Note: the PDK is modified. The flow below ran on ASAP7 with modified .lib files, in which the cells' delays, pin capacitances and power were randomly rescaled. The results are therefore not those of the original ASAP7. The other PDK files (.lef, .gds, wire RC) are unchanged.

File: config.mk
export PLATFORM = asap7
export DESIGN_NAME = riscv_fetch_stage
export DESIGN_NICKNAME = d
export VERILOG_FILES = /design/src/rtl/riscv_pkg.sv /design/src/rtl/fetch_queue.sv /design/src/rtl/riscv_fetch_stage.sv
export SDC_FILE = /design/constraint.sdc
export NUM_CORES = 1
export LEC_CHECK = 0
export BUFFER_PORTS_ARGS = -buffer_cell BUFx2_ASAP7_75t_R
export CAP_MARGIN = 25
export CORE_MARGIN = 1
export CORE_UTILIZATION = 52
export CORNER = TC
export DETAILED_ROUTE_END_ITERATION = 10
export HOLD_SLACK_MARGIN = 10.0
export PLACE_DENSITY = 0.8
export SYNTH_ARGS = -nofsm -noshare
export SYNTH_HDL_FRONTEND = slang
export SYNTH_SLANG_ARGS = --single-unit
export TC_NLDM_LIB_FILES = /design/modified/asap7sc7p5t_AO_RVT_TT_nldm_211120.lib /design/modified/asap7sc7p5t_INVBUF_RVT_TT_nldm_220122.lib /design/modified/asap7sc7p5t_OA_RVT_TT_nldm_211120.lib /design/modified/asap7sc7p5t_SIMPLE_RVT_TT_nldm_211120.lib /design/modified/asap7sc7p5t_SEQ_RVT_TT_nldm_220123.lib
export TNS_END_PERCENT = 10
File: constraint.sdc
# times in ps, capacitances in fF
create_clock -name clk -period 240 [get_ports clk]
set_clock_uncertainty 15 [all_clocks]
set_input_delay 12 -clock clk [delete_from_list [all_inputs] [get_ports clk]]
set_output_delay 12 -clock clk [all_outputs]
set_load 1 [all_outputs]
File: src/rtl/riscv_pkg.sv
// rtl/riscv_pkg.sv - shared widths, constants and fetch-queue entry type for the fetch stage
// FETCH_MISALIGN_CHK_EN adds the misalign flag to each queued entry.
package riscv_pkg;

   localparam int              XLEN             = 32;
   localparam logic [XLEN-1:0] RESET_PC_DEFAULT = 32'h0000_0000;
   localparam logic [XLEN-1:0] NOP_INSTR        = 32'h0000_0013;

   typedef struct packed {
      logic [XLEN-1:0] pc;
      logic [XLEN-1:0] instr;
`ifdef FETCH_MISALIGN_CHK_EN
      logic            misalign;
`endif
   } fetch_entry_t;

   localparam int ENTRY_W = $bits(fetch_entry_t);

   function automatic logic [XLEN-1:0] align_pc(input logic [XLEN-1:0] pc);
      return {pc[XLEN-1:2], 2'b00};
   endfunction

endpackage

File: src/rtl/fetch_queue.sv
// rtl/fetch_queue.sv - 2-entry circular fetch queue with flush, push, pop and occupancy count
module fetch_queue
   import riscv_pkg::*;
(
   input  logic               clk,
   input  logic               resetn,
   input  logic               i_flush,
   input  logic               i_push,
   input  logic [ENTRY_W-1:0] i_push_data,
   input  logic               i_pop,
   output logic [ENTRY_W-1:0] o_head,
   output logic [1:0]         o_count
);

   logic [ENTRY_W-1:0] r_mem [2];
   logic               r_rd_ptr;
   logic               r_wr_ptr;
   logic [1:0]         r_count;
   logic               w_pop;

   assign w_pop   = i_pop & (r_count != 2'd0);
   assign o_head  = r_mem[r_rd_ptr];
   assign o_count = r_count;

   // Storage is cleared on reset so the head reads as zero before anything arrives.
   always_ff @(posedge clk or negedge resetn) begin
      if (!resetn) begin
         r_mem[0] <= '0;
         r_mem[1] <= '0;
         r_rd_ptr <= 1'b0;
         r_wr_ptr <= 1'b0;
         r_count  <= 2'd0;
      end else if (i_flush) begin
         r_rd_ptr <= 1'b0;
         r_wr_ptr <= 1'b0;
         r_count  <= 2'd0;
      end else begin
         if (i_push) begin
            r_mem[r_wr_ptr] <= i_push_data;
            r_wr_ptr        <= ~r_wr_ptr;
         end
         if (w_pop) begin
            r_rd_ptr <= ~r_rd_ptr;
         end
         case ({i_push, w_pop})
            2'b10:   r_count <= r_count + 2'd1;
            2'b01:   r_count <= r_count - 2'd1;
            default: r_count <= r_count;
         endcase
      end
   end

endmodule

File: src/rtl/riscv_fetch_stage.sv
// rtl/riscv_fetch_stage.sv - instruction fetch: PC, credit-limited imem issue, redirect, 2-entry queue
// Define FETCH_MISALIGN_CHK_EN to add if_misalign on the first entry after a misaligned redirect.
module riscv_fetch_stage #(
   parameter int              XLEN     = 32,
   parameter logic [XLEN-1:0] RESET_PC = riscv_pkg::RESET_PC_DEFAULT,
   parameter int              QDEPTH   = 2
) (
   input  logic            clk,
   input  logic            resetn,
   output logic            imem_req,
   output logic [XLEN-1:0] imem_addr,
   input  logic [XLEN-1:0] imem_rdata,
   input  logic            id_ready,
   input  logic            redirect_valid,
   input  logic [XLEN-1:0] redirect_pc,
   output logic            if_valid,
   output logic [XLEN-1:0] if_pc,
   output logic [XLEN-1:0] if_instr,
   output logic [XLEN-1:0] if_pc_plus4
`ifdef FETCH_MISALIGN_CHK_EN
   ,
   output logic            if_misalign
`endif
);
   import riscv_pkg::*;

   localparam logic [2:0] LP_QDEPTH = 3'(QDEPTH);

   logic [XLEN-1:0] r_fetch_pc;
   logic [XLEN-1:0] r_pend_pc;
   logic            r_pending;
   logic            r_pend_kill;

   logic            w_pop;
   logic            w_issue;
   logic            w_push;
   logic [2:0]      w_credit;
   logic [1:0]      w_count;
   fetch_entry_t    w_push_entry;
   fetch_entry_t    w_head;

   assign w_pop    = if_valid & id_ready;
   // Queued entries plus the one in flight, less the one leaving, must stay below the queue depth.
   assign w_credit = {1'b0, w_count} + {2'b00, r_pending} - {2'b00, w_pop};
   assign w_issue  = resetn & ~redirect_valid & (w_credit < LP_QDEPTH);
   assign w_push   = r_pending & ~r_pend_kill & ~redirect_valid;

   assign imem_req  = w_issue;
   assign imem_addr = align_pc(r_fetch_pc);

   always_ff @(posedge clk or negedge resetn) begin
      if (!resetn) begin
         r_fetch_pc  <= RESET_PC;
         r_pend_pc   <= '0;
         r_pending   <= 1'b0;
         r_pend_kill <= 1'b0;
      end else begin
         r_pending   <= w_issue;
         r_pend_kill <= redirect_valid & w_issue;
         if (redirect_valid) begin
            r_fetch_pc <= align_pc(redirect_pc);
         end else if (w_issue) begin
            r_fetch_pc <= r_fetch_pc + XLEN'(4);
            r_pend_pc  <= r_fetch_pc;
         end
      end
   end

`ifdef FETCH_MISALIGN_CHK_EN
   logic r_mis_armed;
   logic r_pend_mis;

   // The flag rides on the first request issued after a misaligned redirect.
   always_ff @(posedge clk or negedge resetn) begin
      if (!resetn) begin
         r_mis_armed <= 1'b0;
         r_pend_mis  <= 1'b0;
      end else if (redirect_valid) begin
         r_mis_armed <= |redirect_pc[1:0];
         r_pend_mis  <= 1'b0;
      end else if (w_issue) begin
         r_pend_mis  <= r_mis_armed;
         r_mis_armed <= 1'b0;
      end
   end

   assign if_misalign = w_head.misalign;
`else
   logic w_unused_pc_lsb;
   assign w_unused_pc_lsb = ^redirect_pc[1:0];
`endif

   always_comb begin
      w_push_entry       = '0;
      w_push_entry.pc    = r_pend_pc;
      w_push_entry.instr = imem_rdata;
`ifdef FETCH_MISALIGN_CHK_EN
      w_push_entry.misalign = r_pend_mis;
`endif
   end

   fetch_queue u_queue (
      .clk         (clk),
      .resetn      (resetn),
      .i_flush     (redirect_valid),
      .i_push      (w_push),
      .i_push_data (w_push_entry),
      .i_pop       (w_pop),
      .o_head      (w_head),
      .o_count     (w_count)
   );

   assign if_valid    = (w_count != 2'd0);
   assign if_pc       = w_head.pc;
   assign if_instr    = w_head.instr;
   assign if_pc_plus4 = w_head.pc + XLEN'(4);

endmodule

File: asap7_excerpts/config.mk
# From asap7/config.mk (excerpt)
# A value set with ?= is a default, which the design's own settings replace.
export DONT_USE_CELLS          = *x1p*_ASAP7* *xp*_ASAP7*
export DONT_USE_CELLS          += SDF* ICG*
export MIN_ROUTING_LAYER       ?= M2
export MIN_CLK_ROUTING_LAYER   ?= M4
export MAX_ROUTING_LAYER       ?= M7
File: asap7_excerpts/tech.lef
# From asap7/lef/asap7_tech_1x_201209.lef (excerpt)
LAYER M2
  TYPE ROUTING ;
  DIRECTION HORIZONTAL ;
  WIDTH 0.018 ;
  PITCH 0.045 0.036 ;
END M2
LAYER M3
  TYPE ROUTING ;
  DIRECTION VERTICAL ;
  PITCH 0.036 ;
  WIDTH 0.018 ;
END M3
LAYER M4
  TYPE ROUTING ;
  DIRECTION HORIZONTAL ;
  PITCH 0.048 ;
  WIDTH 0.024 ;
END M4
LAYER M5
  TYPE ROUTING ;
  DIRECTION VERTICAL ;
  PITCH 0.048 ;
  WIDTH 0.024 ;
END M5
LAYER M6
  TYPE ROUTING ;
  DIRECTION HORIZONTAL ;
  PITCH 0.064 ;
  WIDTH 0.032 ;
END M6
LAYER M7
  TYPE ROUTING ;
  DIRECTION VERTICAL ;
  PITCH 0.064 ;
  WIDTH 0.032 ;
  TYPE ROUTING ;
  DIRECTION VERTICAL ;
END M7
# From asap7/lef/asap7sc7p5t_28_R_1x_220121a.lef (excerpt)
SITE asap7sc7p5t
  CLASS CORE ;
  SIZE 0.054 BY 0.270 ;
END asap7sc7p5t
File: asap7_excerpts/setRC.tcl
# From asap7/setRC.tcl (excerpt)
# Resistance in kohm and capacitance in fF, per um of wire. Final timing uses extracted values instead.
set_layer_rc -layer M2 -resistance 4.62311E-02 -capacitance 1.84542E-01
set_layer_rc -layer M3 -resistance 3.63251E-02 -capacitance 1.53955E-01
set_layer_rc -layer M4 -resistance 2.03083E-02 -capacitance 1.89434E-01
set_layer_rc -layer M5 -resistance 1.93005E-02 -capacitance 1.71593E-01
set_layer_rc -layer M6 -resistance 1.18619E-02 -capacitance 1.76146E-01
set_layer_rc -layer M7 -resistance 1.25311E-02 -capacitance 1.47030E-01
set_wire_rc -signal -resistance 3.23151E-02 -capacitance 1.73323E-01
set_wire_rc -clock -resistance 5.13971E-02 -capacitance 1.44549E-01
File: asap7_excerpts/modified/cells.lib
/* modified .lib: these are not the original PDK's values */
/* Excerpt of the modified library that the flow read. Cells: for some kinds of gate, the type with
   the most instances after synthesis of the first run. It also covers part of the worst setup path
   after synthesis of the first run. Delay tables are given for some arcs of that path, cut to the
   rows and columns near its slews and loads. Of an arc's conditions, only those that set its delay
   on the path are kept. The other tables are samples, cut to their first index points. Units and
   nominal conditions, the same in each file, are given once. Everything else is left out. */
/* /design/modified/asap7sc7p5t_AO_RVT_TT_nldm_211120.lib (modified) */
library (asap7sc7p5t_AO_RVT_TT_nldm_211120) {
  delay_model : table_lookup;
  capacitive_load_unit (1,ff);
  leakage_power_unit : "1pW";
  time_unit : "1ps";
  voltage_unit : "1V";
  nom_voltage : 0.7;
  lu_table_template (delay_template_7x7_x1) {
    variable_1 : input_net_transition;
    variable_2 : total_output_net_capacitance;
  }
  cell (AO21x1_ASAP7_75t_R) {
    area : 0.08748;
    leakage_power () {
      value : 245.093;
    }
    pin (Y) {
      direction : output;
      function : "(A1 * A2) + (B)";
      timing () {
        related_pin : "A1";
        timing_sense : positive_unate;
        timing_type : combinational;
        cell_rise (delay_template_7x7_x1) {
          index_1 ("5, 10, 20");
          index_2 ("0.72, 1.44, 2.88");
          values ( \
            "11.1068, 13.2868, 17.248", \
            "11.8448, 14.0237, 17.9814", \
            "13.2005, 15.3817, 19.3474" \
          );
        }
      }
    }
    pin (A1) {
      direction : input;
      capacitance : 0.422579;
    }
    pin (A2) {
      direction : input;
      capacitance : 0.433215;
    }
    pin (B) {
      direction : input;
      capacitance : 0.43376;
    }
  }
}
/* /design/modified/asap7sc7p5t_INVBUF_RVT_TT_nldm_220122.lib (modified) */
library (asap7sc7p5t_INVBUF_RVT_TT_nldm_211120) {
  lu_table_template (delay_template_7x7_x1) {
    variable_1 : input_net_transition;
    variable_2 : total_output_net_capacitance;
  }
  power_lut_template (power_template_7x7_x1) {
    variable_1 : input_transition_time;
    variable_2 : total_output_net_capacitance;
  }
  cell (BUFx2_ASAP7_75t_R) {
    area : 0.0729;
    leakage_power () {
      value : 192.361;
    }
    pin (Y) {
      direction : output;
      function : "A";
      internal_power () {
        related_pin : "A";
        rise_power (power_template_7x7_x1) {
          index_1 ("5, 10, 20");
          index_2 ("1.44, 2.88");
          values ( \
            "0.118179, 0.123831", \
            "0.115701, 0.120883", \
            "0.110541, 0.11385" \
          );
        }
      }
    }
    pin (A) {
      direction : input;
      capacitance : 0.390024;
    }
  }
  cell (BUFx6f_ASAP7_75t_R) {
    area : 0.1458;
    pin (Y) {
      direction : output;
      function : "A";
      timing () {
        related_pin : "A";
        timing_sense : positive_unate;
        timing_type : combinational;
        cell_fall (delay_template_7x7_x1) {
          index_1 ("5, 10, 20, 40");
          index_2 ("2.88, 5.76, 11.52");
          values ( \
            "10.4648, 11.9488, 14.4303", \
            "11.6726, 13.1579, 15.6444", \
            "14.0319, 15.4961, 17.9828", \
            "18.0006, 19.5375, 22.1107" \
          );
        }
      }
    }
    pin (A) {
      direction : input;
      capacitance : 0.878095;
    }
  }
  cell (INVx1_ASAP7_75t_R) {
    area : 0.04374;
    leakage_power () {
      value : 55.2515;
    }
    pin (Y) {
      direction : output;
      function : "!A";
      timing () {
        related_pin : "A";
        timing_sense : negative_unate;
        timing_type : combinational;
        cell_rise (delay_template_7x7_x1) {
          index_1 ("5, 10, 20");
          index_2 ("0.72, 1.44");
          values ( \
            "4.3515, 6.19999", \
            "5.4806, 7.31802", \
            "7.30372, 9.61922" \
          );
        }
      }
    }
    pin (A) {
      direction : input;
      capacitance : 0.452547;
    }
  }
}
/* /design/modified/asap7sc7p5t_OA_RVT_TT_nldm_211120.lib (modified) */
library (asap7sc7p5t_OA_RVT_TT_nldm_211120) {
  lu_table_template (delay_template_7x7_x1) {
    variable_1 : input_net_transition;
    variable_2 : total_output_net_capacitance;
  }
  power_lut_template (power_template_7x7_x1) {
    variable_1 : input_transition_time;
    variable_2 : total_output_net_capacitance;
  }
  cell (OA21x2_ASAP7_75t_R) {
    area : 0.10206;
    leakage_power () {
      value : 232.947;
    }
    pin (Y) {
      direction : output;
      function : "(A1 * B) + (A2 * B)";
      timing () {
        related_pin : "A2";
        timing_sense : positive_unate;
        timing_type : combinational;
        cell_rise (delay_template_7x7_x1) {
          index_1 ("10, 20");
          index_2 ("1.44, 2.88");
          values ( \
            "22.3981, 26.1454", \
            "25.5831, 29.3647" \
          );
        }
      }
      timing () {
        related_pin : "B";
        timing_sense : positive_unate;
        timing_type : combinational;
        when : "(A1 * !A2)";
        cell_fall (delay_template_7x7_x1) {
          index_1 ("5, 10, 20");
          index_2 ("2.88, 5.76, 11.52");
          values ( \
            "20.2945, 25.5514, 35.3555", \
            "22.1289, 27.3847, 37.2647", \
            "25.7982, 31.0745, 40.8922" \
          );
        }
      }
      internal_power () {
        related_pin : "B";
        when : "(!A1 * A2)";
        rise_power (power_template_7x7_x1) {
          index_1 ("5, 10, 20");
          index_2 ("1.44, 2.88");
          values ( \
            "0.137306, 0.143941", \
            "0.134378, 0.140814", \
            "0.13107, 0.13405" \
          );
        }
      }
    }
    pin (A1) {
      direction : input;
      capacitance : 0.404919;
    }
    pin (A2) {
      direction : input;
      capacitance : 0.42697;
    }
    pin (B) {
      direction : input;
      capacitance : 0.418037;
    }
  }
}
/* /design/modified/asap7sc7p5t_SIMPLE_RVT_TT_nldm_211120.lib (modified) */
library (asap7sc7p5t_SIMPLE_RVT_TT_nldm_211120) {
  lu_table_template (delay_template_7x7_x1) {
    variable_1 : input_net_transition;
    variable_2 : total_output_net_capacitance;
  }
  cell (AND2x2_ASAP7_75t_R) {
    area : 0.08748;
    leakage_power () {
      value : 190.228;
    }
    pin (Y) {
      direction : output;
      function : "(A * B)";
      timing () {
        related_pin : "A";
        timing_sense : positive_unate;
        timing_type : combinational;
        cell_rise (delay_template_7x7_x1) {
          index_1 ("5, 10, 20");
          index_2 ("1.44, 2.88");
          values ( \
            "12.3616, 14.6411", \
            "13.1322, 15.4048", \
            "14.6008, 16.8694" \
          );
        }
      }
    }
    pin (A) {
      direction : input;
      capacitance : 0.362494;
    }
    pin (B) {
      direction : input;
      capacitance : 0.394741;
    }
  }
  cell (NAND2x1_ASAP7_75t_R) {
    area : 0.08748;
    leakage_power () {
      value : 104.921;
    }
    pin (Y) {
      direction : output;
      function : "(!A) + (!B)";
      timing () {
        related_pin : "A";
        timing_sense : negative_unate;
        timing_type : combinational;
        cell_rise (delay_template_7x7_x1) {
          index_1 ("5, 10, 20");
          index_2 ("0.72, 1.44");
          values ( \
            "6.33003, 8.13819", \
            "7.37642, 9.24394", \
            "9.60793, 11.4402" \
          );
        }
      }
    }
    pin (A) {
      direction : input;
      capacitance : 0.742637;
    }
    pin (B) {
      direction : input;
      capacitance : 0.742748;
    }
  }
  cell (NOR2x1_ASAP7_75t_R) {
    area : 0.08748;
    leakage_power () {
      value : 124.735;
    }
    pin (Y) {
      direction : output;
      function : "(!A * !B)";
    }
    pin (A) {
      direction : input;
      capacitance : 0.991346;
    }
    pin (B) {
      direction : input;
      capacitance : 1.00701;
    }
  }
  cell (NOR3x1_ASAP7_75t_R) {
    area : 0.16038;
    pin (Y) {
      direction : output;
      function : "(!A * !B * !C)";
      timing () {
        related_pin : "C";
        timing_sense : negative_unate;
        timing_type : combinational;
        cell_rise (delay_template_7x7_x1) {
          index_1 ("5, 10");
          index_2 ("0.72, 1.44, 2.88");
          values ( \
            "12.0321, 14.9202, 20.6412", \
            "13.4877, 16.3987, 22.1315" \
          );
        }
      }
    }
    pin (A) {
      direction : input;
      capacitance : 1.30268;
    }
    pin (B) {
      direction : input;
      capacitance : 1.26543;
    }
    pin (C) {
      direction : input;
      capacitance : 1.22285;
    }
  }
  cell (OR3x1_ASAP7_75t_R) {
    area : 0.08748;
    leakage_power () {
      value : 104.714;
    }
    pin (Y) {
      direction : output;
      function : "(A) + (B) + (C)";
    }
    pin (A) {
      direction : input;
      capacitance : 0.627;
    }
    pin (B) {
      direction : input;
      capacitance : 0.586246;
    }
    pin (C) {
      direction : input;
      capacitance : 0.586549;
    }
  }
  cell (OR4x1_ASAP7_75t_R) {
    area : 0.10206;
    pin (Y) {
      direction : output;
      function : "(A) + (B) + (C) + (D)";
      timing () {
        related_pin : "B";
        timing_sense : positive_unate;
        timing_type : combinational;
        cell_fall (delay_template_7x7_x1) {
          index_1 ("20, 40");
          index_2 ("0.72, 1.44");
          values ( \
            "24.3986, 27.0427", \
            "27.415, 30.0502" \
          );
        }
      }
      timing () {
        related_pin : "C";
        timing_sense : positive_unate;
        timing_type : combinational;
        cell_fall (delay_template_7x7_x1) {
          index_1 ("10, 20, 40");
          index_2 ("1.44, 2.88, 5.76, 11.52");
          values ( \
            "26.7103, 31.0047, 38.1773, 50.9807", \
            "28.0342, 32.317, 39.4964, 52.3043", \
            "30.5336, 34.8094, 41.9745, 54.8048" \
          );
        }
      }
    }
    pin (A) {
      direction : input;
      capacitance : 0.631946;
    }
    pin (B) {
      direction : input;
      capacitance : 0.584966;
    }
    pin (C) {
      direction : input;
      capacitance : 0.580644;
    }
    pin (D) {
      direction : input;
      capacitance : 0.601266;
    }
  }
  cell (TIEHIx1_ASAP7_75t_R) {
    area : 0.04374;
    leakage_power () {
      value : 1.94657;
    }
    pin (H) {
      direction : output;
      function : "1";
    }
  }
  cell (XNOR2x2_ASAP7_75t_R) {
    area : 0.16038;
    leakage_power () {
      value : 350.075;
    }
    pin (Y) {
      direction : output;
      function : "(A * B) + (!A * !B)";
      timing () {
        related_pin : "A";
        timing_sense : positive_unate;
        timing_type : combinational;
        when : "B";
        cell_rise (delay_template_7x7_x1) {
          index_1 ("5, 10, 20");
          index_2 ("1.44, 2.88, 5.76");
          values ( \
            "12.5127, 14.6244, 18.2508", \
            "13.1724, 15.2839, 18.911", \
            "14.457, 16.5614, 20.1751" \
          );
        }
      }
    }
    pin (A) {
      direction : input;
      capacitance : 0.933749;
    }
    pin (B) {
      direction : input;
      capacitance : 0.902734;
    }
  }
}
/* /design/modified/asap7sc7p5t_SEQ_RVT_TT_nldm_220123.lib (modified) */
library (asap7sc7p5t_SEQ_RVT_TT_nldm_220123) {
  lu_table_template (delay_template_7x7) {
    variable_1 : input_net_transition;
    variable_2 : total_output_net_capacitance;
  }
  power_lut_template (passive_power_template_7x1) {
    variable_1 : input_transition_time;
  }
  cell (DFFASRHQNx1_ASAP7_75t_R) {
    area : 0.37908;
    leakage_power () {
      value : 582.881;
    }
    pin (QN) {
      direction : output;
      function : "IQN";
      timing () {
        related_pin : "CLK";
        timing_sense : non_unate;
        timing_type : rising_edge;
        cell_fall (delay_template_7x7) {
          index_1 ("5, 10");
          index_2 ("2.88, 5.76");
          values ( \
            "46.3791, 55.6453", \
            "47.5723, 56.8384" \
          );
        }
      }
    }
    pin (CLK) {
      direction : input;
      capacitance : 0.462899;
      internal_power () {
        when : "(!D * !RESETN * !SETN * !QN)";
        rise_power (passive_power_template_7x1) {
          index_1 ("5, 10");
          values ( \
            "0.154868, 0.153183" \
          );
        }
      }
    }
    pin (D) {
      direction : input;
      capacitance : 0.561679;
    }
    pin (RESETN) {
      direction : input;
      capacitance : 0.73979;
    }
    pin (SETN) {
      direction : input;
      capacitance : 1.07945;
    }
    ff (IQN,IQNN) {
      clear : "!SETN";
      clocked_on : "CLK";
      next_state : "!D";
      preset : "!RESETN";
    }
  }
}
# results with the modified .lib
; Yosys cells after proc, flatten, opt, wreduce, memory -nomap -nowiden
; Index checks and enable logic that the tools add are counted.
[totals]
ff_bits = 198
inputBits = 68
[classes]
add_sub_neg = 6
n_lt_le_gt_ge = 4
n_eq_ne = 2
n_mux = 14
bitwise_logic = 13
n_reduce_logical = 8
[ops]
columns = op, count
row1 = $mux 64, 4
row2 = $bwmux 128, 1
row3 = $add 32x3->32 const B, 2
row4 = $demux 64 s1, 1
row5 = $mux 32, 2
row6 = $reduce_bool 2->1, 4
row7 = $and 1x1->1, 7
row8 = $ge 2x2->1 const B, 2
row9 = $mux 1, 4
row10 = $not 1->1, 4
row11 = $not 1->2, 2
row12 = $pmux 2 s2, 1
row13 = $reduce_and 2->1, 2
row14 = $add 2x1->3, 1
row15 = $lt 3x2->1 const B, 1
row16 = $reduce_bool 3->1, 1
row17 = $sub 3x1->3, 1
row18 = $add 2x1->2 const B, 1
row19 = $eq 2x1->1 const B, 1
row20 = $eq 2x2->1 const B, 1
row21 = $lt 2x1->1 const B, 1
row22 = $mux 2, 1
row23 = $sub 2x1->2 const B, 1
row24 = $logic_and 1x1->1, 1

; Depth between registers and ports, before layout
; Gate-level depths: netlist of the first run.
[logic_depth]
ltp_word = 7
mapped_depth = 10
ltp_nobuf = 6

; Cells and area by module
; A second synthesis of the first run with hierarchy kept.
[unflattened]
cells_unflattened = 1329
hier_area_um2 = 176.024
[by_module_without_submodules]
columns = module, instances, cells_each, area_per_inst_um2
row1 = fetch_queue, 1, 841, 112.689
row2 = riscv_fetch_stage, 1, 488, 63.336

; Worst setup path after synthesis of the first run
; Ideal clock, no wire load.
[synth_timing]
kind = register to output
from = reg u_queue.r_rd_ptr
to = out if_pc_plus4[26]
arrival_ps = 215.8
setup_slack_ps = -2.8
stages_incl_launch_ff = 10
n_path_buf = 3
path_cell_list = DFFASRHQNx1 -> BUFx6f -> OR3x1 -> OA21x2 -> OR4x1 -> OR4x1 -> BUFx6f -> NOR3x1 -> OA21x2 -> BUFx6f
[synth_between]
elab_chain_cells = 5
[synth_lines]
columns = item, line_no
row1 = from (decl), fetch_queue.sv:16  ; logic r_rd_ptr;
row2 = from (signal assigned), fetch_queue.sv:43  ; r_rd_ptr <= ~r_rd_ptr;
row3 = $not 1->2 (implied by the code), fetch_queue.sv:22  ; assign o_head = r_mem[r_rd_ptr];
row4 = $mux 64 (implied by the code) (3 in series), fetch_queue.sv:22
row5 = $add 32x3->32, riscv_fetch_stage.sv:116  ; assign if_pc_plus4 = w_head.pc + XLEN'(4);
row6 = to (decl), riscv_fetch_stage.sv:19  ; output logic [XLEN-1:0] if_pc_plus4
; Every way passes these cells. The select of a mux whose other input is x is not followed.

; Worst setup path after layout of the first run
[layout_timing]
from = reg u_queue.r_rd_ptr
to = out if_pc_plus4[29]
; Same word-level chain as after synthesis.

; Cells and area after synthesis of the first run, for the excerpt's cell types
[synth_cells_by_type]
columns = cell_type, count, total_area_um2
row1 = BUFx2, 257, 18.735
row2 = DFFASRHQNx1, 189, 71.646
row3 = AND2x2, 120, 10.498
row4 = AO21x1, 110, 9.623
row5 = OA21x2, 104, 10.614
row6 = INVx1, 103, 4.505
row7 = NAND2x1, 95, 8.311
row8 = OR3x1, 41, 3.587
row9 = NOR2x1, 37, 3.237
row10 = XNOR2x2, 31, 4.972
row11 = OR4x1, 21, 2.143
row12 = NOR3x1, 3, 0.481
row13 = BUFx6f, 3, 0.437
row14 = TIEHIx1, 1, 0.044
row15 = types not in the excerpt (17), 119, 13.618
row16 = all cells, 1234, 162.450

; Slew, load and delay along the worst setup path after synthesis of the first run
; Ideal clock, no wire load.
[synth_path_start]
kind = register to output
launch_clk_at_ps = 0.0
[synth_arcs]
columns = cell_type, arc, edges, input_transition_ps, fanout, output_load_fF, cell_delay_ps
row1 = DFFASRHQNx1, CLK to QN, rise to fall, 0.0, 5, 3.10, 45.9
row2 = BUFx6f, A to Y, fall to fall, 27.3, 10, 4.80, 16.5
row3 = OR3x1, C to Y, fall to fall, 7.0, 1, 0.41, 17.5
row4 = OA21x2, B to Y, fall to fall, 6.4, 5, 2.89, 20.8
row5 = OR4x1, C to Y, fall to fall, 16.6, 5, 3.48, 33.4
row6 = OR4x1, B to Y, fall to fall, 21.2, 1, 0.88, 25.2
row7 = BUFx6f, A to Y, fall to fall, 9.9, 8, 5.93, 13.2
row8 = NOR3x1, C to Y, fall to rise, 7.5, 1, 0.43, 11.6
row9 = OA21x2, A2 to Y, rise to rise, 13.5, 1, 0.88, 22.0
row10 = BUFx6f, A to Y, rise to rise, 10.1, 1, 1.00, 9.8
[synth_capture]
arrival_ps = 215.8
required_time_ps = 213.0
setup_slack_ps = -2.8

# results with the modified .lib
==> results.py, run 1 <==
metrics = {
    "run_status": {
        "status": "finished, violations left",
        "violations": "negative setup slack",
    },
    "sta": {
        "setup_viol": 49,
        "finalHoldViolations": 0,
        "finalCritPeriodShare_pct": 123,
        "drv_slew": 0,
        "fin_ws_ps": -55.5,
        "tightest_slew_ps": 135,
        "rsz0062_at_grt": "true",
        "min_period_ps": 295,
        "max-slew-margin-rel_pct": 57.7,
        "clock.fmax_mhz": 3380,
    },
    "worst_hold_path": {
        "min_to": "r_fetch_pc[6]",
        "worstHoldPathType": "in2reg",
        "worstHoldStart": "redirect_pc[6]",
        "holdPathStages": 7,
    },
    "global_route": {
        "grt_usage_pct": 11.2,
        "grt_pass1_wl_mm": 5.66,
        "grt_start_max_net_pins": 145,
        "first_global_vias": 11676,
        "grt_overflow": 0,
    },
    "final_layout": {
        "antenna_cells": 0,
        "nNetsFinal": 1870,
        "drive_above_1_share_pct": 51.4,
        "fin_util_pct": 68.2,
        "area_growth_pct": 29.6,
        "fillers": 1362,
        "stdcell_area_sq_um": 211,
    },
    "logic_synthesis": {
        "synthCells": 1234,
        "synth-xor-area-share_pct": 3.80,
        "synth_warnings": 1,
        "syn-mean-instance-area_sq_um": 0.132,
        "synthTopCellsByCount": "BUFx2 (257), DFFASRHQNx1 (189), AND2x2 (120)",
        "async_reset_ff_share_pct": 100,
        "yosysUniqueCellTypes": 31,
        "synth_area_leaders": "DFFASRHQNx1 (44%), BUFx2 (12%), OA21x2 (6.5%), AND2x2 (6.5%), AO21x1 (5.9%)",
        "synth_top_area_share_pct": 44.1,
        "synth_fa_ha_area_share_pct": 0,
        "seq_area_frac_synth_pct": 44.1,
        "yosysTopAreaCell": "DFFASRHQNx1",
        "yosysMostFrequentCell": "BUFx2",
        "yosys_register_bits": 189,
        "synth_comb_area_leader": "simple AND/OR/NAND/NOR gates",
        "synth-simple-area-share_pct": 19.6,
        "synth_compound_area_share_pct": 17.7,
        "syn_area_sq_um": 162,
        "synth_ff_type": "DFFASRHQNx1",
    },
    "detailed_routing": {
        "viasPerCell": 6.48,
        "first_iter_violations": 314,
        "vias": 12601,
        "routed_wl_mm": 3.71,
        "m4WireLength_microns": 401,
        "ant_nets": 0,
        "dr.pass1.iters": 4,
        "wl_m3_mm": 1.92,
        "wire_per_inst_microns": 1.91,
        "route.detailed.drc": 0,
        "wl_m2_mm": 1.25,
    },
    "clock_tree": {
        "clk_pin_slew_ps": 13,
        "htree_levels": 4,
        "cts.path.max_buffers": 2,
        "clkLatencyLatePin_ps": 49,
        "tritoncts": "done",
        "clkSinkCount": 189,
        "cts_buffers": 17,
        "cts-root-buf": "BUFx4",
    },
    "critical_path": {
        "worstPathCellList": "BUFx6f -> OR4x1 -> OA31x2 -> OR2x2 -> OR4x1 -> BUFx6f -> OR4x1 -> XNOR2x1 -> BUFx2",
        "critical_path_class": "reg2out",
        "reg2regPathDepth": 7,
        "reg2reg_from": "r_fetch_pc[13]",
        "cp.required_ps": 213,
        "crit_fanout": 9,
        "endpoint_kind": "output port",
        "worst_path_most_repeated_cell": "OR4x1",
        "cp-start-kind": "flop",
        "rrSetupSlack_ps": 5,
        "cpPeakStageDelay_ps": 43,
        "arrival_ps": 268,
        "critical_path.top_delay_family": "simple AND/OR/NAND/NOR gates",
        "rr_endpoint": "r_fetch_pc[26]",
        "critical_path_buf_inv_count": 3,
        "cpMaxStageDelayCell": "DFFASRHQNx1",
    },
    "flow_run": {
        "drv_cap": 0,
    },
    "floorplan": {
        "coreArea_sq_um": 309,
        "start_util_pct": 52.6,
        "die_w_microns": 19.7,
        "pin_count": 198,
        "die-height_microns": 19.7,
        "die_area_sq_um": 387,
        "core.rowCount": 65,
    },
    "place": {
        "dpl.hpwl_mm": 2.26,
        "dpl_cell_area_sq_um": 175,
        "place_ws_ps": -6.26,
        "portBuffers": 189,
        "gp_congestion": 0.573,
    },
    "power": {
        "p_seq_share_pct": 31.0,
        "power.leakage_nw": 242,
        "combPwrFrac_pct": 46.0,
        "ir_drop_v": 0.00483,
        "p_sw_mw": 1.10,
        "p_int_mw": 1.69,
        "finalPower_mw": 2.78,
        "pwr-share-clk_pct": 22.9,
        "power_density_mw_per_mm2": 13200,
        "switching_share_pct": 39.4,
    },
}
power groups by stage:
stage,clock (mW),combinational (mW),sequential [mW]
finish,0.637,1.28,0.863
global route,0.668,1.35,0.876
CTS,0.641,1.25,0.857
detailed placement,0,1.11,0.864
global placement,0,1.09,0.858
floorplan,0,0.983,0.837
sequential cells by signal, summed over array words and instances, names as in the netlist:
signal and cells:
u_queue.r_mem 124, r_fetch_pc 30, r_pend_pc 30, u_queue.o_count 2, r_pending 1, u_queue.r_rd_ptr 1, u_queue.r_wr_ptr 1
stage by stage:
stage / TNS (ps) / hold WS, ps / cells
CTS: -968 / -20.8 / 1895
global placement: -7.61 / 11.5 / 1544
detailed placement: -15.6 / 11.8 / 1544
floorplan: 0 / -17.6 / 1427
finish: -1085 / 10.9 / 1945
global route: -1447 / 9.44 / 1945
timing repair:
action	CTS	global route
cloned	0	0
pin swaps	11	7
endpoints found under the setup margin	52	54
endpoints found under the hold margin	287	196
setup buffers	2	0
hold buffers	317	49
gates resized for setup	30	9
layout by cell type (no fill, tap or decap), drive strengths merged, types with 2 or more instances in the layout:
| cell | synthesis | layout |
|---|---|---|
| TIEHI | 1 | 189 |
| OR3 | 41 | 41 |
| AO21 | 110 | 110 |
| NAND2 | 95 | 95 |
| AOI21 | 51 | 51 |
| AOI211 | 4 | 4 |
| OR2 | 19 | 19 |
| OAI21 | 10 | 10 |
| TIELO | 1 | 6 |
| OA21 | 104 | 104 |
| NOR3 | 3 | 3 |
| AND2 | 120 | 120 |
| OR5 | 5 | 5 |
| OR4 | 21 | 21 |
| NOR2 | 38 | 38 |
| DFFASRHQN | 189 | 189 |
| INV | 103 | 105 |
| AND3 | 12 | 12 |
| CKINVDC | 0 | 7 |
| BUF | 263 | 642 |
| XNOR2 | 36 | 36 |
| XOR2 | 2 | 2 |
final cells by class:
type	instances	area, sq um	share of cell area, %
clock buffers	23	4.65	2.21
clock inverters	9	2.48	1.18
inverters	103	4.56	2.17
multi-input cells	677	66.9	31.8
flip-flops and latches	189	71.6	34.0
well taps	130	3.79	1.80
tie cells	195	8.53	4.05
repair buffers	619	48.0	22.8
worst register-to-register path: cells and delay by family (launching register included):
kind            cells  stage delay (ps)
simple gates        4              120
flops               1               51
xor+xnor            1               21
compound gates      1               12
buf+inv             1               11
per-layer routing:
| metal | share of wire, % | vias up | track usage, % |
|---|---|---|---|
| M1 | - | 4688 | - |
| M4 | 11 | 148 | 2.41 |
| M2 | 34 | 6800 | 25.2 |
| M7 | 0 | - | 0 |
| M5 | 3.7 | 0 | 2.99 |
| M3 | 52 | 965 | 23.9 |
| M6 | 0 | 0 | 0 |
logic make-up (layout without fill, tap and decap cells):
group,count (synthesis),after routing
buf+inv,366,754
simple gates,355,355
compound gates,284,284
flops,189,189
xor+xnor,38,38
other cells,2,195
worst max path at each step:
| stage | start | to | cells after the start |
|---|---|---|---|
| CTS | u_queue.r_rd_ptr | if_pc_plus4[29] | 9 |
| global route | u_queue.r_rd_ptr | if_pc_plus4[29] | 9 |
| global placement | u_queue.r_rd_ptr | if_pc_plus4[29] | 9 |
| floorplan | u_queue.r_rd_ptr | if_pc_plus4[26] | 9 |
| finish | u_queue.r_rd_ptr | if_pc_plus4[29] | 9 |
| detailed placement | u_queue.r_rd_ptr | if_pc_plus4[29] | 9 |
Power figures use the tool's default switching activity.
==> inputs of run 2 (changes only) <==
--- a/config.mk
+++ b/config.mk
@@ -8,11 +8,11 @@
 export BUFFER_PORTS_ARGS = -buffer_cell BUFx2_ASAP7_75t_R
 export CAP_MARGIN = 25
 export CORE_MARGIN = 1
-export CORE_UTILIZATION = 52
+export CORE_UTILIZATION = 53
 export CORNER = TC
 export DETAILED_ROUTE_END_ITERATION = 10
 export HOLD_SLACK_MARGIN = 10.0
-export PLACE_DENSITY = 0.8
+export PLACE_DENSITY = 0.79
 export SYNTH_ARGS = -nofsm -noshare
 export SYNTH_HDL_FRONTEND = slang
 export SYNTH_SLANG_ARGS = --single-unit
==> constraint.sdc (replaced) <==
# times in ps, capacitances in fF
create_clock -name clk -period 280 [get_ports clk]
set_clock_uncertainty 15 [all_clocks]
set_input_delay 14 -clock clk [delete_from_list [all_inputs] [get_ports clk]]
set_output_delay 14 -clock clk [all_outputs]
set_load 1 [all_outputs]
# results with the modified .lib
==> run 2 against run 1 <==
Against the previous run:
- the run still ends with negative setup slack unresolved
- critical path depth is the same
- worst hold slack better by 0.86 ps
- critical path type unchanged
- utilization decreased by 0.13 points
- wire length decreased by 3.0%
- cell count fell by 2.7%
- clock power down 19%
- non-clock buffer count fell by 49
==> results.py, run 2 (synthesized netlist as in run 1, its figures left out) <==
metrics = {
    "run_status": {
        "status": "finished, violations left",
        "violations": "negative setup slack",
    },
    "critical_path": {
        "endpoint_kind": "output port",
        "cp.required_ps": 251,
        "reg2regPathDepth": 7,
        "critical_path_class": "reg2out",
        "arrival_ps": 276,
        "cp-start-kind": "flop",
        "crit_fanout": 8,
    },
    "global_route": {
        "grt_most_used_layer": "M2",
        "use_m4_pct": 2.63,
        "grt_overflow": 0,
        "grt_use_m2_pct": 25.4,
        "grt_pass1_wl_mm": 5.60,
        "grtUsagem3_pct": 23.5,
        "first_global_vias": 11343,
        "grt_usage_pct": 11.2,
        "grt_start_max_net_pins": 150,
    },
    "detailed_routing": {
        "wire_per_inst_microns": 1.90,
        "vias": 12074,
        "first_iter_violations": 295,
        "ant_nets": 0,
        "routed_wl_mm": 3.60,
        "viasPerCell": 6.38,
        "m4WireLength_microns": 354,
        "wl_m3_mm": 1.87,
        "route.detailed.drc": 0,
        "dr.pass1.iters": 4,
        "wl_m2_mm": 1.24,
    },
    "flow_run": {
        "drv_cap": 0,
    },
    "clock_tree": {
        "tritoncts": "done",
        "cts-root-buf": "BUFx4",
        "clkLatencyLatePin_ps": 49,
        "cts_buffers": 17,
        "htree_levels": 4,
        "cts.path.max_buffers": 2,
        "clk_pin_slew_ps": 14,
        "clkSinkCount": 189,
    },
    "final_layout": {
        "layout_common_cells": "BUFx2 (520), DFFASRHQNx1 (189), TIEHIx1 (189), AND2x2 (120), AO21x1 (110)",
        "fin_util_pct": 68.0,
        "stdcell_area_sq_um": 205,
        "largestRegisters": "u_queue.r_mem: 124 flops, r_fetch_pc: 30 flops, r_pend_pc: 30 flops",
        "final_cells": 1893,
        "nNetsFinal": 1821,
        "antenna_cells": 0,
        "final_common_cell": "BUFx2",
        "drive_above_1_share_pct": 50.1,
        "largest_reg_flops": 124,
        "area_growth_pct": 26.2,
        "regMostFlops": "u_queue.r_mem",
    },
    "floorplan": {
        "die_w_microns": 19.5,
        "coreArea_sq_um": 301,
        "pin_count": 198,
        "die_area_sq_um": 381,
        "die-height_microns": 19.5,
        "start_util_pct": 53.9,
        "core.rowCount": 64,
    },
    "worst_hold_path": {
        "worstHoldPathType": "in2reg",
        "holdPathStages": 5,
    },
    "place": {
        "dpl_cell_area_sq_um": 171,
        "dp_cells": 1504,
        "gp_congestion": 0.562,
        "portBuffers": 189,
        "dpl.hpwl_mm": 2.16,
        "place_ws_ps": 11.0,
    },
    "sta": {
        "finalHoldViolations": 0,
        "max-slew-margin-rel_pct": 54.2,
        "finalCritPeriodShare_pct": 109,
        "min_period_ps": 305,
        "drv_slew": 0,
        "fin_ws_ps": -25.2,
        "rsz0062_at_grt": "true",
        "setup_viol": 15,
        "fin_setup_tns_ps": -260,
        "clock.fmax_mhz": 3280,
        "whs_ps": 11.8,
        "tightest_slew_ps": 147,
    },
    "power": {
        "power.leakage_nw": 232,
        "power_density_mw_per_mm2": 11200,
        "ir_drop_v": 0.00424,
        "finalPower_mw": 2.30,
    },
}
## run 2: path summary, 6_finish.rpt
kind	from	end	slack, ps
worst max-delay path	u_queue.r_rd_ptr	if_pc_plus4[29]	-25
worst min-delay path	id_ready	u_queue.o_count[0]	12
worst max register to register	r_fetch_pc[4]	r_fetch_pc[29]	30
worst min register to register	u_queue.r_mem[126]	u_queue.r_mem[126]	21
max in group asynchronous	resetn	u_queue.r_mem[24]	155
min in group asynchronous	resetn	r_pend_pc[17]	12
## run 2: what timing repair did
action | CTS | global route
setup buffers | 15 | 1
endpoints found under the setup margin | 15 | 19
pin swaps | 15 | 2
gates resized for setup | 19 | 2
hold buffers | 312 | 27
hold endpoints to repair | 153 | 50
cloned | 2 | 0
## run 2: worst max-delay path, cell delays in order (launching register included)
cell	delay, ps
DFFASRHQNx1	50
BUFx6f	17
BUFx12f	11
OR3x1	17
OA21x2	17
OR3x1	21
OR4x2	39
OR4x1	29
XNOR2x1	11
BUFx3	11
## run 2: report_power, final
| part | switching (mW) | internal [mW] | leakage [nW] |
|---|---|---|---|
| combinational | 0.472 | 0.562 | 153 |
| sequential | 0.154 | 0.594 | 68.4 |
| clock | 0.279 | 0.238 | 10.5 |
| total | 0.905 | 1.39 | 232 |
## run 2: cell type report
class | count | area, sq um
Tap cell | 128 | 3.73
Clock inverter | 8 | 1.63
Sequential cell | 189 | 71.6
Multi-Input combinational cell | 677 | 66.9
Fill cell | 1357 | 96.3
Inverter | 103 | 4.52
Timing Repair Buffer | 570 | 43.6
Tie cell | 195 | 8.53
Clock buffer | 23 | 4.48
## run 2: routing by layer
layer / vias up / share of wire (%)
M2: 6497 / 34
M6: 0 / 0
M7: - / 0
M1: 4587 / -
M5: 0 / 3.8
M4: 151 / 9.8
M3: 839 / 52
==> inputs of run 3 (changes only) <==
==> constraint.sdc (replaced) <==
# times in ps, capacitances in fF
create_clock -name clk -period 280 [get_ports clk]
set_clock_uncertainty 15 [all_clocks]
set_input_delay 14 -clock clk [delete_from_list [all_inputs] [get_ports clk]]
set_output_delay 14 -clock clk [all_outputs]
set_load 5 [all_outputs]
# results with the modified .lib
==> run 3 against run 2 <==
Against the previous run:
- the flow still finishes with violations (negative setup slack)
- utilization up 0.44 points
- via count up 0.84%
- total power up 15%
- clock power up 14%
- first-iteration DRC count up 4.4%
==> results.py, run 3 (synthesized netlist as in run 1, its figures left out) <==
metrics = {
    "run_status": {
        "status": "finished, violations left",
        "violations": "negative setup slack",
    },
    "power": {
        "power.leakage_nw": 237,
        "finalPower_mw": 2.64,
        "ir_drop_v": 0.00410,
        "power_density_mw_per_mm2": 12800,
    },
    "clock_tree": {
        "htree_levels": 4,
        "clkSinkCount": 189,
        "clk_pin_slew_ps": 12,
        "cts-root-buf": "BUFx4",
        "cts_buffers": 17,
        "tritoncts": "done",
        "clkLatencyLatePin_ps": 49,
        "cts.path.max_buffers": 2,
    },
    "detailed_routing": {
        "ant_nets": 0,
        "first_iter_violations": 308,
        "wire_per_inst_microns": 1.93,
        "route.detailed.drc": 0,
        "wl_m2_mm": 1.24,
        "viasPerCell": 6.44,
        "wl_m3_mm": 1.90,
        "dr.pass1.iters": 4,
        "m4WireLength_microns": 376,
        "vias": 12175,
        "routed_wl_mm": 3.64,
    },
    "floorplan": {
        "die_w_microns": 19.5,
        "die_area_sq_um": 381,
        "die-height_microns": 19.5,
        "coreArea_sq_um": 301,
        "pin_count": 198,
        "core.rowCount": 64,
        "start_util_pct": 53.9,
    },
    "global_route": {
        "grt_pass1_wl_mm": 5.72,
        "grt_usage_pct": 11.5,
        "grt_start_max_net_pins": 111,
        "grt_overflow": 0,
        "first_global_vias": 11348,
    },
    "final_layout": {
        "drive_above_1_share_pct": 50.1,
        "stdcell_area_sq_um": 206,
        "antenna_cells": 0,
        "largestRegisters": "u_queue.r_mem: 124 flops, r_fetch_pc: 30 flops, r_pend_pc: 30 flops",
        "layout_common_cells": "BUFx2 (508), DFFASRHQNx1 (189), TIEHIx1 (189), AND2x2 (119), AO21x1 (110)",
        "regMostFlops": "u_queue.r_mem",
        "area_growth_pct": 27.0,
        "final_common_cell": "BUFx2",
        "nNetsFinal": 1819,
        "largest_reg_flops": 124,
    },
    "flow_run": {
        "drv_cap": 0,
    },
    "place": {
        "portBuffers": 189,
        "dpl_cell_area_sq_um": 172,
        "gp_congestion": 0.566,
        "dpl.hpwl_mm": 2.18,
    },
    "critical_path": {
        "critical_path_buf_inv_count": 2,
        "cpMaxStageDelayCell": "DFFASRHQNx1",
        "critical_path_class": "reg2out",
        "cpPeakStageDelay_ps": 46,
        "cp.required_ps": 251,
        "worstPathCellList": "BUFx3 -> OR3x1 -> OA21x2 -> OR4x1 -> OR4x2 -> OA21x2 -> NOR2x2 -> BUFx6f",
        "worst_path_most_repeated_cell": "OA21x2",
        "endpoint_kind": "output port",
        "cp-start-kind": "flop",
        "critical_path.top_delay_family": "simple AND/OR/NAND/NOR gates",
        "arrival_ps": 275,
        "crit_fanout": 8,
    },
    "sta": {
        "min_period_ps": 304,
        "finalCritPeriodShare_pct": 108,
        "setup_viol": 15,
        "finalHoldViolations": 0,
        "drv_slew": 0,
        "tightest_slew_ps": 209,
        "max-slew-margin-rel_pct": 34.6,
        "fin_ws_ps": -23.7,
        "clock.fmax_mhz": 3290,
        "rsz0062_at_grt": "true",
    },
    "worst_hold_path": {
        "worstHoldPathType": "in2reg",
    },
}
-- run 3: changes by cell type in the layout (fill, tap and decap cells not counted), sizes merged --
cell / before / now
CKINVDC: 4 / 2
-- run 3: metrics by stage --
step | worst slack [ps] | TNS, ps | hold WS [ps] | std cells | util (%)
after floorplan | 32.9 | 0 | -15.6 | 1427 | -
after global placement | 8.27 | 0 | 13.5 | 1504 | 56.8
after detailed placement | 5.53 | 0 | 13.7 | 1505 | 56.9
after CTS | -23.7 | -227 | -8.44 | 1862 | 67.6
after global routing | -35.1 | -446 | 10.9 | 1891 | 68.5
final | -23.7 | -267 | 13.9 | 1891 | 68.5
-- run 3: area by class of cell --
cell class | count | area (sq um)
tie cells | 195 | 8.53
flip-flops and latches | 189 | 71.6
inverters | 103 | 4.52
fillers | 1384 | 95.0
multi-input cells | 677 | 67.0
well taps | 128 | 3.73
repair buffers | 568 | 44.2
clock inverters | 6 | 1.02
clock buffers | 25 | 5.76
-- run 3: worst paths after layout --
| path | endpoint | slack [ps] | cells past startpoint | from |
|---|---|---|---|---|
| min | r_fetch_pc[23] | 14 | 7 | redirect_pc[23] |
| max in group asynchronous | u_queue.r_mem[31] | 82 | 9 | resetn |
| max | if_pc_plus4[24] | -24 | 8 | u_queue.r_rd_ptr |
| max reg2reg | r_fetch_pc[29] | 31 | 7 | r_fetch_pc[4] |
| min reg2reg | u_queue.r_mem[126] | 21 | 1 | u_queue.r_mem[126] |
| min in group asynchronous | u_queue.r_mem[10] | 18 | 7 | resetn |
-- run 3: what timing repair did --
| item | CTS | global route |
|---|---|---|
| setup buffers | 13 | 4 |
| hold buffers | 312 | 25 |
| gates resized for setup | 41 | 24 |
| hold endpoints to repair | 177 | 13 |
| pin swaps | 16 | 15 |
| cloned | 1 | 0 |
| setup endpoints to repair | 18 | 21 |
-- run 3: metal layers --
metal  track usage, %  part of all wire, %  up-vias
M1                  -                    -     4585
M2               26.2                   34     6614
M3               24.2                   52      835
M4               2.82                   10      141
M5               3.14                  3.7        0
M6                  0                    0        0
M7                  0                    0        -
-- run 3: report_power, final --
part	leakage, nW	switching, mW	internal [mW]
combinational	156	0.715	0.584
clock	13.2	0.282	0.307
sequential	68.4	0.153	0.594
-- run 3: tightest hold or removal path, cell delays in order --
cell,delay [ps]
BUFx2,10
BUFx2,11
BUFx2,10
AND2x2,10
BUFx2,11
AO21x1,10
BUFx2,11
